## config.mk

```make
export PLATFORM = ihp-sg13g2
export DESIGN_NAME = fetch_stage_flat
export DESIGN_NICKNAME = d
export VERILOG_FILES = /design/src/rtl/fetch_stage_if.sv /design/src/rtl/fetch_stage.sv /design/src/flat_wrapper.sv
export SDC_FILE = /design/constraint.sdc
export NUM_CORES = 1
export LEC_CHECK = 0
export ABC_AREA = 0
export BUFFER_PORTS_ARGS = -buffer_cell sg13g2_buf_2
export CORE_MARGIN = 18
export CORE_UTILIZATION = 45
export CTS_BUF_LIST = sg13g2_buf_4
export CTS_CLUSTER_DIAMETER = 120
export DETAILED_ROUTE_END_ITERATION = 6
export PLACE_DENSITY = 0.72
export SETUP_SLACK_MARGIN = 0.1
export SLEW_MARGIN = 10
export SYNTH_ARGS = -nofsm -noshare
export SYNTH_HDL_FRONTEND = slang
export SYNTH_SLANG_ARGS = --single-unit
```

## constraint.sdc

```tcl
create_clock -name clk -period 2.1 [get_ports clk]
set_clock_uncertainty 0.05 [all_clocks]
set_input_delay 0.42 -clock clk [delete_from_list [all_inputs] [get_ports clk]]
set_output_delay 0.42 -clock clk [all_outputs]
set_load 0.01 [all_outputs]
```

## src/rtl/fetch_stage_if.sv

```systemverilog
// Fetch-stage bus bundle: instruction-memory port, redirect/stall controls
// coming from the hazard unit, decode and execute, and the IF/ID outputs
// that feed the decode stage.
interface fetch_stage_if #(
  parameter int AW = 32,
  parameter int IW = 32
);
  logic [AW-1:0] imem_addr;
  logic [IW-1:0] imem_rdata;
  logic          stall;
  logic [1:0]    jmp_sel;
  logic [AW-1:0] jmp_target;
  logic          branch_taken;
  logic [AW-1:0] branch_target;
  logic [IW-1:0] id_instr;
  logic [AW-1:0] id_pc;
  logic [AW-1:0] id_pc_plus4;
  logic [4:0]    id_opcode;
  logic [2:0]    id_aluop;
  logic          id_valid;

  // The fetch stage drives the memory address and the IF/ID register.
  modport master (
    output imem_addr,
    input  imem_rdata,
    input  stall,
    input  jmp_sel,
    input  jmp_target,
    input  branch_taken,
    input  branch_target,
    output id_instr,
    output id_pc,
    output id_pc_plus4,
    output id_opcode,
    output id_aluop,
    output id_valid
  );

  // The surrounding pipeline: memory, hazard unit, decode and execute.
  modport slave (
    input  imem_addr,
    output imem_rdata,
    output stall,
    output jmp_sel,
    output jmp_target,
    output branch_taken,
    output branch_target,
    input  id_instr,
    input  id_pc,
    input  id_pc_plus4,
    input  id_opcode,
    input  id_aluop,
    input  id_valid
  );
endinterface

```

## src/rtl/fetch_stage.sv

```systemverilog
// Instruction-fetch stage and IF/ID pipeline register of the interpolation
// ASIP core. Holds the PC, picks the next PC from branch / stall / jump /
// sequential sources in that priority, and registers the fetched word
// together with its PC for the decode stage.
module fetch_stage #(
  parameter int            AW        = 32,
  parameter int            IW        = 32,
  parameter logic [AW-1:0] RESET_PC  = 32'h0000_0000,
  parameter logic [IW-1:0] NOP_INSTR = 32'h0000_0000
) (
  input  logic          clk,
  input  logic          rst,
  fetch_stage_if.master bus
);

  localparam logic [AW-1:0] PC_INC = AW'(3'd4);

  logic [AW-1:0] pc_r;
  logic [IW-1:0] id_instr_r;
  logic [AW-1:0] id_pc_r;
  logic          id_valid_r;

  logic [AW-1:0] pc_nxt_s;
  logic [IW-1:0] id_instr_nxt_s;
  logic [AW-1:0] id_pc_nxt_s;
  logic          id_valid_nxt_s;
  logic          jump_s;
  logic [AW-1:0] jmp_aligned_s;
  logic [AW-1:0] br_aligned_s;
  logic [AW-1:0] pc_seq_s;

  // Targets are word aligned; low two bits are dropped, and the
  // sequential increment simply wraps modulo 2^AW.
  assign jmp_aligned_s = {bus.jmp_target[AW-1:2], 2'b00};
  assign br_aligned_s  = {bus.branch_target[AW-1:2], 2'b00};
  assign pc_seq_s      = pc_r + PC_INC;

  // Decode jump select; the reserved encoding behaves as sequential.
  always_comb begin
    jump_s = 1'b0;
    case (bus.jmp_sel)
      2'b01:   jump_s = 1'b1;
      2'b10:   jump_s = 1'b1;
      default: jump_s = 1'b0;
    endcase
  end

  // Next-PC / IF/ID selection. A branch is older than any jump sitting in
  // ID and also overrides a stall; a stall freezes everything so the jump
  // in ID re-asserts afterwards. Flushed slots record the squashed PC.
  always_comb begin
    pc_nxt_s       = pc_r;
    id_instr_nxt_s = id_instr_r;
    id_pc_nxt_s    = id_pc_r;
    id_valid_nxt_s = id_valid_r;
    if (bus.branch_taken) begin
      pc_nxt_s       = br_aligned_s;
      id_instr_nxt_s = NOP_INSTR;
      id_pc_nxt_s    = pc_r;
      id_valid_nxt_s = 1'b0;
    end else if (bus.stall) begin
      pc_nxt_s       = pc_r;
      id_instr_nxt_s = id_instr_r;
      id_pc_nxt_s    = id_pc_r;
      id_valid_nxt_s = id_valid_r;
    end else if (jump_s) begin
      pc_nxt_s       = jmp_aligned_s;
      id_instr_nxt_s = NOP_INSTR;
      id_pc_nxt_s    = pc_r;
      id_valid_nxt_s = 1'b0;
    end else begin
      pc_nxt_s       = pc_seq_s;
      id_instr_nxt_s = bus.imem_rdata;
      id_pc_nxt_s    = pc_r;
      id_valid_nxt_s = 1'b1;
    end
  end

  // PC and IF/ID register; reset wins over any stall or redirect.
  always_ff @(posedge clk) begin
    if (rst) begin
      pc_r       <= RESET_PC;
      id_instr_r <= NOP_INSTR;
      id_pc_r    <= RESET_PC;
      id_valid_r <= 1'b0;
    end else begin
      pc_r       <= pc_nxt_s;
      id_instr_r <= id_instr_nxt_s;
      id_pc_r    <= id_pc_nxt_s;
      id_valid_r <= id_valid_nxt_s;
    end
  end

  // Outputs are the registers or fixed slices of them, so they only move
  // on the clock edge.
  assign bus.imem_addr   = pc_r;
  assign bus.id_instr    = id_instr_r;
  assign bus.id_pc       = id_pc_r;
  assign bus.id_pc_plus4 = id_pc_r + PC_INC;
  assign bus.id_opcode   = id_instr_r[31:27];
  assign bus.id_aluop    = id_instr_r[26:24];
  assign bus.id_valid    = id_valid_r;

endmodule
```

## src/flat_wrapper.sv

```systemverilog
// flat-port wrapper written by rule: the top's interface ports become plain ports
module fetch_stage_flat 
#(
  parameter int            AW        = 32,
  parameter int            IW        = 32,
  parameter logic [AW-1:0] RESET_PC  = 32'h0000_0000,
  parameter logic [IW-1:0] NOP_INSTR = 32'h0000_0000
)
  (clk, rst, bus_imem_addr, bus_imem_rdata, bus_stall, bus_jmp_sel, bus_jmp_target, bus_branch_taken, bus_branch_target, bus_id_instr, bus_id_pc, bus_id_pc_plus4, bus_id_opcode, bus_id_aluop, bus_id_valid);
  fetch_stage_if #(.AW(AW), .IW(IW)) bus_i ();
  input  logic clk;
  input  logic rst;
  output wire logic [$bits(bus_i.imem_addr)-1:0] bus_imem_addr;
  input wire logic [$bits(bus_i.imem_rdata)-1:0] bus_imem_rdata;
  input wire logic [$bits(bus_i.stall)-1:0] bus_stall;
  input wire logic [$bits(bus_i.jmp_sel)-1:0] bus_jmp_sel;
  input wire logic [$bits(bus_i.jmp_target)-1:0] bus_jmp_target;
  input wire logic [$bits(bus_i.branch_taken)-1:0] bus_branch_taken;
  input wire logic [$bits(bus_i.branch_target)-1:0] bus_branch_target;
  output wire logic [$bits(bus_i.id_instr)-1:0] bus_id_instr;
  output wire logic [$bits(bus_i.id_pc)-1:0] bus_id_pc;
  output wire logic [$bits(bus_i.id_pc_plus4)-1:0] bus_id_pc_plus4;
  output wire logic [$bits(bus_i.id_opcode)-1:0] bus_id_opcode;
  output wire logic [$bits(bus_i.id_aluop)-1:0] bus_id_aluop;
  output wire logic [$bits(bus_i.id_valid)-1:0] bus_id_valid;
  assign bus_imem_addr = bus_i.imem_addr;
  assign bus_i.imem_rdata = bus_imem_rdata;
  assign bus_i.stall = bus_stall;
  assign bus_i.jmp_sel = bus_jmp_sel;
  assign bus_i.jmp_target = bus_jmp_target;
  assign bus_i.branch_taken = bus_branch_taken;
  assign bus_i.branch_target = bus_branch_target;
  assign bus_id_instr = bus_i.id_instr;
  assign bus_id_pc = bus_i.id_pc;
  assign bus_id_pc_plus4 = bus_i.id_pc_plus4;
  assign bus_id_opcode = bus_i.id_opcode;
  assign bus_id_aluop = bus_i.id_aluop;
  assign bus_id_valid = bus_i.id_valid;
  fetch_stage #(.AW(AW), .IW(IW), .RESET_PC(RESET_PC), .NOP_INSTR(NOP_INSTR)) u_core (.clk(clk), .rst(rst), .bus(bus_i));
endmodule
```

==> flow_summary_export.csv, run 1 <==
group,metric,value,unit
outcome,status,"complete, but fails checks",
outcome,violations,"max-fanout violations",
routing,viasPerCell,5.42,
die,n_tap_cell,0,
power_and_ir_drop,power_density,282,nW/um^2
routing,wl_metal3,12300,um
worst_setup_path,start_kind,"flop",
placed_design,place.gp.congestion,0.590,
routing,antenna_left,0,
synthesis,ys_top_cells_by_area,"dfrbpq_1 (45%), nand2_1 (8.0%), a21oi_1 (6.9%)",
worst_hold_path,hp-start,"bus_branch_target[7]",
synthesis,synth_common_cells,"nand2_1 (116), dfrbpq_1 (97), a21oi_1 (80), buf_1 (68), nor2_1 (44)",
sta,rsz0062_at_grt,"yes",
die,die_height,189,um
worst_setup_path,rr_startpoint,"u_core.bus.imem_addr[5]",
clock_tree,clockRootBuffer,"buf_4",
routing,drtPass1Iterations,4,
grt,grt_pass1_vias,5960,
clock_tree,cts_buffers,17,
synthesis,yosysTopAreaCell,"dfrbpq_1",
run,cap_violations,0,
worst_hold_path,hp-class,"in -> reg",
worst_setup_path,required,1.63,ns
routing,wl,27600,um
clock_tree,htree_levels,4,
sta,timing.fmax,497,MHz
grt,grt_usage,10.1,%
routing,first_iter_violations,293,
synthesis,avgSynthCellArea,14.8,um^2
routing,drc_errors,0,
synthesis,synth_seq_cells,97,
routing,wl_metal2,14800,um
grt,antenna_found_initial,0,
synthesis,yosysSeqAreaShare,45.0,%
worst_setup_path,slowest_stage,"and4_2",
worst_setup_path,slowest_delay,0.24,ns
grt,grt_pass1_wl,41500,um
layout,fillers,1346,
die,core-area,23100,um^2
synthesis,synth_top_area_share,45.0,%
worst_setup_path,cp-startpoint,"u_core.bus.id_pc[5]",
layout,finalNetCount,1175,
layout,finish.instance_area,13800,um^2
synthesis,syn-cell-area,10600,um^2
sta,setup_slack,0.0871,ns
synthesis,yosysWarnings,1,
worst_setup_path,worstPathCellList,"and4_2, nand4_1, buf_4, nor4_2, buf_2, nand4_1, xnor2_1, buf_2",
grt,gr-total-overflow,0,
clock_tree,cts_tree,"done",
power_and_ir_drop,peakVddDrop,9860,uV
synthesis,synth_ff_type,"dfrbpq_1",
die,rows,40,
routing,wl_per_cell,25.4,um
sta,fin_crit,2.01,ns
sta,setup_viol,0,
placed_design,place_ws,0.0401,ns
placed_design,placed_cells,1039,
layout,syn2layout_area_growth,30.3,%
die,die_w,189,um
routing,wl_metal4,493,um
clock_tree,ctsHoldBuffers,0,
clock_tree,clk_latency,0.30,ns
grt,grt_max_degree,17,
die,ios,239,
sta,post-route-period-util,95.9,%
synthesis,synth.most_common_cell,"nand2_1",
layout,drive_gt1_share,25.9,%
placed_design,dpl-instance-area,13300,um^2
sta,hold_viol,0,
die,initial_core_util,45.8,%
synthesis,netlist_instances,715,
worst_setup_path,crit_path_end_kind,"primary output",
die,dieArea,35800,um^2
worst_setup_path,worstSetupPathType,"reg -> out",
sta,drv_fanout,1,
synthesis,synth_cell_types,32,
routing,vias,5884,
power_and_ir_drop,p_leak,633,nW
layout,diodes,0,
worst_setup_path,cp_max_fo,4,
placed_design,io_buffers,234,
clock_tree,cts.clk_slew.worst_paths,0.05,ns
sta,worstMarginPinSlew,0.456,ns
sta,slew_headroom,81.8,%
sta,drv_slew,0,
placed_design,place.detailed.hpwl,22700,um
clock_tree,numClockSinks,97,
clock_tree,ctsLongestPathBuffers,2,
worst_setup_path,critPathArrivalTime,1.54,ns
layout,fin_cells,1086,
placed cells by master, fill, tap and decap left out, drive strengths merged, types with 14 or more instances in the layout:
| master | count |
|---|---|
| nand2 | 116 |
| nor2 | 44 |
| tiehi | 97 |
| a22oi | 35 |
| buf | 340 |
| a21oi | 80 |
| dfrbpq | 97 |
| xnor2 | 28 |
| xor2 | 16 |
| and3 | 14 |
| inv | 26 |
| o21ai | 34 |
| nor2b | 35 |
| nand4 | 16 |
| nand3 | 34 |
metrics by stage:
| step | util [%] | hold WS [ns] | total power, mW | TNS (ns) |
|---|---|---|---|---|
| 3_3_place_gp | 57.4 | 0.231 | 3.17 | 0 |
| 3_5_place_dp | 57.4 | 0.236 | 3.17 | 0 |
| 2_1_floorplan | - | 0.242 | 2.94 | 0 |
| 5_1_grt | 59.7 | 0.198 | 4.04 | -0.0983 |
| 6_report | 59.7 | 0.237 | 3.89 | 0 |
| 4_1_cts | 59.2 | 0.219 | 3.91 | 0 |
kinds of logic (layout without fill, tap and decap cells):
kind of cell | Yosys count | after routing | synth area share (%)
AOI/OAI and AO/OA | 157 | 157 | 14.4
other | 1 | 97 | 0.0687
DFF | 97 | 97 | 45.0
xor gates and xnor gates | 44 | 44 | 6.04
buffers and inverters | 91 | 366 | 7.11
and+or+nand+nor | 321 | 321 | 26.7
muxes | 4 | 4 | 0.687
sequential cells by signal, indices dropped and copies added (netlist names):
signal,cells
u_core.bus.id_instr,32
u_core.bus.id_pc,32
u_core.bus.id_valid,1
u_core.bus.imem_addr,32
repair_timing:
| action | 4_1_cts | 5_1_grt |
|---|---|---|
| resized for setup | 7 | 12 |
| pin swaps | 6 | 11 |
| setup buffers | 8 | 7 |
| endpoints found under the setup margin | 20 | 19 |
metal layers:
layer | global-route usage, % | part of all wire [%] | vias up
Metal3 | 16.0 | 45 | 84
Metal1 | - | - | 3137
Metal5 | 0 | 0 | -
Metal4 | 0 | 1.8 | 0
Metal2 | 25.7 | 54 | 2663
critical path, delay by kind of cell (launching register included):
family                 cells  cell delay (ns)
XOR/XNOR                   1             0.13
buffers and inverters      3             0.34
flip-flops                 1             0.20
AND/OR/NAND/NOR            4             0.59
power by group:
group | switching (mW) | internal [mW]
clock | 0.429 | 0.318
sequential | 0.0719 | 2.59
combinational | 0.264 | 0.214
total | 0.765 | 3.12
final timing paths:
| path | cells past startpoint | endpoint | slack [ns] |
|---|---|---|---|
| worst max-delay path | 8 | bus_id_pc_plus4[30] | 0.09 |
| worst min-delay path | 3 | u_core.bus.imem_addr[7] | 0.24 |
| worst max register to register | 5 | u_core.bus.imem_addr[30] | 0.50 |
| worst min register to register | 1 | u_core.bus.imem_addr[0] | 0.25 |
cell type report:
class / instances / area (um^2) / area share (%)
Multi-Input combinational cell: 526 / 5080 / 36.9
Sequential cell: 97 / 4760 / 34.6
Timing Repair Buffer: 323 / 2840 / 20.6
Tie cell: 97 / 704 / 5.11
Clock buffer: 17 / 247 / 1.79
Clock inverter: 15 / 81.6 / 0.593
Inverter: 11 / 59.9 / 0.435
Power figures use the tool's default switching activity.
==> run 2, diff against run 1 <==
--- a/config.mk
+++ b/config.mk
@@ -7,12 +7,15 @@
 export LEC_CHECK = 0
 export ABC_AREA = 0
 export BUFFER_PORTS_ARGS = -buffer_cell sg13g2_buf_2
+export CELL_PAD_IN_SITES_DETAIL_PLACEMENT = 0
+export CELL_PAD_IN_SITES_GLOBAL_PLACEMENT = 1
+export CORE_ASPECT_RATIO = 0.75
 export CORE_MARGIN = 18
-export CORE_UTILIZATION = 45
+export CORE_UTILIZATION = 39
 export CTS_BUF_LIST = sg13g2_buf_4
 export CTS_CLUSTER_DIAMETER = 120
 export DETAILED_ROUTE_END_ITERATION = 6
-export PLACE_DENSITY = 0.72
+export PLACE_DENSITY = 0.82
 export SETUP_SLACK_MARGIN = 0.1
 export SLEW_MARGIN = 10
 export SYNTH_ARGS = -nofsm -noshare
==> flow_summary_export.csv, run 2 (same netlist as run 1, synthesis figures left out) <==
group,metric,value,unit
clock_tree,clockRootBuffer,"buf_4",
routing,vias,5790,
clock_tree,clk_latency,0.32,ns
die,rows,37,
power_and_ir_drop,p_comb_share,12.2,%
routing,first_iter_violations,239,
sta,hold_slack,0.214,ns
routing,wl_metal4,547,um
grt,antenna_found_initial,0,
die,n_tap_cell,0,
sta,slew_headroom,85.2,%
power_and_ir_drop,swShare,19.8,%
sta,timing.fmax,505,MHz
clock_tree,cts_tree,"done",
worst_setup_path,critPathArrivalTime,1.51,ns
placed_design,dpl-instance-area,13300,um^2
power_and_ir_drop,peakVddDrop,5730,uV
grt,grt_max_degree,17,
outcome,status,"complete, but fails checks",
sta,worstMarginPinSlew,0.371,ns
routing,wl_metal2,14100,um
layout,finalNetCount,1177,
placed_design,io_buffers,234,
layout,syn2layout_area_growth,30.5,%
power_and_ir_drop,p_switching,0.770,mW
clock_tree,ctsLongestPathBuffers,2,
worst_setup_path,required,1.63,ns
clock_tree,cts_buffers,17,
sta,rsz0062_at_grt,"yes",
worst_hold_path,hp-class,"in -> reg",
worst_setup_path,worstSetupPathType,"reg -> out",
routing,wl_metal3,13600,um
layout,diodes,0,
routing,drc_errors,0,
layout,layout_common_cells,"buf_2 (239), nand2_1 (115), tiehi (97)",
routing,wl_per_cell,26.0,um
die,dieArea,40400,um^2
die,die_w,226,um
sta,drv_fanout,1,
worst_setup_path,crit_path_end_kind,"primary output",
grt,grt_pass1_wl,42400,um
die,initial_core_util,39.9,%
clock_tree,htree_levels,4,
sta,post-route-period-util,94.3,%
grt,gr-total-overflow,0,
die,core-area,26500,um^2
power_and_ir_drop,p_leak,844,nW
placed_design,place.detailed.hpwl,23400,um
power_and_ir_drop,p_int,3.13,mW
sta,drv_slew,0,
routing,wl,28300,um
power_and_ir_drop,pwr-share-seq,68.6,%
grt,grt_usage,9.29,%
power_and_ir_drop,power_density,283,nW/um^2
routing,antenna_left,0,
layout,finish.instance_area,13800,um^2
clock_tree,numClockSinks,97,
run,cap_violations,0,
sta,hold_viol,0,
sta,fin_crit,1.98,ns
routing,drtPass1Iterations,4,
placed_design,place.gp.congestion,0.547,
worst_setup_path,cp_max_fo,4,
die,ios,239,
outcome,violations,"max-fanout violations",
layout,layout_commonest_cell,"buf_2",
routing,viasPerCell,5.32,
sta,setup_viol,0,
die,die_height,179,um
clock_tree,cts.clk_slew.worst_paths,0.06,ns
layout,drive_gt1_share,25.9,%
grt,grt_pass1_vias,6107,
power_and_ir_drop,power_frac_clock,19.2,%
worst_setup_path,start_kind,"flop",
[run 2: cell count changes in the layout (fill, tap and decap cells not counted), sizes merged]
cell and delta:
buf +2
[run 2: final timing paths]
kind                                start  cells past startpoint                        to  slack [ns]
setup / recovery      u_core.bus.id_pc[2]                      8       bus_id_pc_plus4[13]        0.12
hold / removal       bus_branch_target[6]                      3   u_core.bus.imem_addr[6]        0.21
setup reg to reg  u_core.bus.imem_addr[5]                      7  u_core.bus.imem_addr[26]        0.51
hold reg to reg   u_core.bus.imem_addr[0]                      1   u_core.bus.imem_addr[0]        0.24
[run 2: per-stage QoR]
stage | TNS [ns] | setup slack (ns) | power [mW] | cells | utilization [%]
after floorplan | 0 | 0.381 | 2.94 | 811 | -
after global routing | -0.0596 | -0.0542 | 4.06 | 1088 | 52.0
after global placement | 0 | 0.259 | 3.18 | 1039 | 50.0
final | 0 | 0.121 | 3.90 | 1088 | 52.0
after CTS | 0 | 0.0879 | 3.92 | 1083 | 51.6
after detailed placement | 0 | 0.221 | 3.18 | 1039 | 50.0
[run 2: timing repair]
action | 4_1_cts | 5_1_grt
setup buffers | 12 | 5
resized for setup | 9 | 14
pin swaps | 7 | 10
endpoints found under the setup margin | 15 | 19
hold buffers | 0 | 0
cloned | 0 | 0
[run 2: power groups by stage]
stage | Clock, mW | Combinational, mW | Sequential, mW
3_3_place_gp | 0 | 0.470 | 2.71
2_1_floorplan | 0 | 0.252 | 2.69
6_report | 0.748 | 0.477 | 2.67
4_1_cts | 0.775 | 0.478 | 2.67
3_5_place_dp | 0 | 0.473 | 2.71
5_1_grt | 0.849 | 0.532 | 2.68
[run 2: worst max-delay path: stages, from the launching register on]
cell      delay, ns
dfrbpq_2       0.19
and4_2         0.20
and4_2         0.21
buf_1          0.10
buf_8          0.08
buf_8          0.06
and3_1         0.13
xor2_1         0.12
buf_2          0.10
[run 2: metal layers]
metal   up-vias  part of all wire, %  GRT usage (%)
Metal1     3131                    -              -
Metal2     2573                   50           21.8
Metal3       86                   48           16.0
Metal4        0                  1.9              0
Metal5        -                    0              0
[run 2: final cells by class]
type | instances | area, um^2
Sequential cell | 97 | 4780
Tie cell | 97 | 704
Multi-Input combinational cell | 526 | 5070
Timing Repair Buffer | 325 | 2860
Clock inverter | 15 | 81.6
Clock buffer | 17 | 247
Fill cell | 1630 | 12700
Inverter | 11 | 59.9
==> run 3, diff against run 2 <==
--- a/config.mk
+++ b/config.mk
@@ -10,7 +10,7 @@
 export CELL_PAD_IN_SITES_DETAIL_PLACEMENT = 0
 export CELL_PAD_IN_SITES_GLOBAL_PLACEMENT = 1
 export CORE_ASPECT_RATIO = 0.75
-export CORE_MARGIN = 18
+export CORE_MARGIN = 25
 export CORE_UTILIZATION = 39
 export CTS_BUF_LIST = sg13g2_buf_4
 export CTS_CLUSTER_DIAMETER = 120
==> flow_summary_export.csv, run 3 (same netlist as run 1, synthesis figures left out) <==
group,metric,value,unit
outcome,status,"complete, but fails checks",
outcome,violations,"max-fanout violations",
layout,diodes,0,
sta,post-route-period-util,94.1,%
clock_tree,ctsLongestPathBuffers,2,
grt,gr-total-overflow,0,
grt,grt_pass1_vias,6264,
die,ios,239,
clock_tree,cts_buffers,17,
die,initial_core_util,39.9,%
sta,rsz0062_at_grt,"yes",
worst_setup_path,required,1.63,ns
worst_setup_path,worstSetupPathType,"reg -> out",
worst_setup_path,cp_max_fo,4,
grt,top_usage_layer,"Metal2",
routing,drc_errors,0,
clock_tree,clk_latency,0.30,ns
layout,syn2layout_area_growth,30.0,%
layout,fillers,1643,
worst_setup_path,start_kind,"flop",
clock_tree,ctsHoldBuffers,0,
worst_hold_path,hp-class,"in -> reg",
power_and_ir_drop,power_density,284,nW/um^2
power_and_ir_drop,peakVddDrop,8890,uV
grt,use_metal2,19.8,%
die,die_w,240,um
clock_tree,cts.clk_slew.worst_paths,0.05,ns
grt,grt_usage,8.41,%
sta,hold_slack,0.230,ns
routing,wl,29800,um
die,dieArea,46200,um^2
power_and_ir_drop,p_leak,843,nW
sta,slew_headroom,84.9,%
grt,grt_pass1_wl,43800,um
clock_tree,cts_tree,"done",
grt,use_metal3,14.4,%
sta,timing.fmax,506,MHz
worst_setup_path,reg2reg_slack,0.53,ns
layout,layout_commonest_cell,"buf_2",
sta,drv_fanout,1,
routing,first_iter_violations,227,
grt,metal4_usage,0,%
routing,drtPass1Iterations,4,
die,core-area,26500,um^2
placed_design,io_buffers,234,
die,n_tap_cell,0,
clock_tree,clockRootBuffer,"buf_4",
worst_setup_path,critPathArrivalTime,1.51,ns
routing,antenna_left,0,
layout,finalNetCount,1178,
sta,setup_viol,0,
layout,drive_gt1_share,25.8,%
sta,setup_tns,0,ns
die,rows,37,
sta,setup_slack,0.124,ns
routing,viasPerCell,5.33,
die,die_height,193,um
placed_design,place_ws,0.235,ns
sta,worstMarginPinSlew,0.378,ns
clock_tree,numClockSinks,97,
placed_design,place.detailed.hpwl,24600,um
sta,hold_viol,0,
routing,wl_per_cell,27.4,um
worst_setup_path,crit_path_end_kind,"primary output",
sta,fin_crit,1.98,ns
sta,drv_slew,0,
run,cap_violations,0,
grt,grt_max_degree,17,
routing,vias,5809,
placed_design,place.gp.congestion,0.566,
layout,layout_common_cells,"buf_2 (244), nand2_1 (116), tiehi (97)",
grt,antenna_found_initial,0,
clock_tree,htree_levels,4,
## run 3: layer usage
metal,wire length (um),vias up
Metal1,-,3141
Metal2,15600,2613
Metal3,14000,53
Metal4,196,2
Metal5,3,-
## run 3: area by class of cell
cell class	count	area [um^2]	share of cell area, %
clock buffer	17	247	1.80
clock inverter	15	81.6	0.594
inverter	11	59.9	0.436
multi-input combinational	526	5070	36.9
sequential	97	4770	34.7
tie	97	704	5.12
timing repair buffer	326	2820	20.5
## run 3: through the flow
stage	std cells	power, mW	area, um^2	util (%)
after detailed placement	1037	3.18	13200	49.9
final	1089	3.90	13700	51.8
after CTS	1079	3.92	13700	51.5
after global routing	1089	4.06	13700	51.8
after floorplan	811	2.94	11300	-
after global placement	1036	3.18	13200	49.9
## run 3: path summary, 6_finish.rpt
check / start / endpoint / cells after the start
setup / recovery: u_core.bus.id_pc[4] / bus_id_pc_plus4[30] / 6
hold / removal: bus_branch_target[6] / u_core.bus.imem_addr[6] / 3
setup reg to reg: u_core.bus.imem_addr[5] / u_core.bus.imem_addr[30] / 5
hold reg to reg: u_core.bus.imem_addr[0] / u_core.bus.imem_addr[0] / 1
## run 3: what timing repair did
| item | CTS | global route |
|---|---|---|
| pin swaps | 7 | 11 |
| resized for setup | 8 | 10 |
| setup endpoints to repair | 17 | 15 |
| setup buffers | 10 | 10 |
## run 3: report_power, final
group          switching (mW)  internal, mW
clock                   0.432         0.318
sequential             0.0791          2.59
combinational           0.263         0.215
total                   0.774          3.13
## run 3: worst max-delay path: stages, from the launching register on
cell,delay (ns)
dfrbpq_2,0.19
and4_2,0.20
nand4_1,0.20
nor4_2,0.24
nand4_1,0.15
xnor2_1,0.13
buf_2,0.09
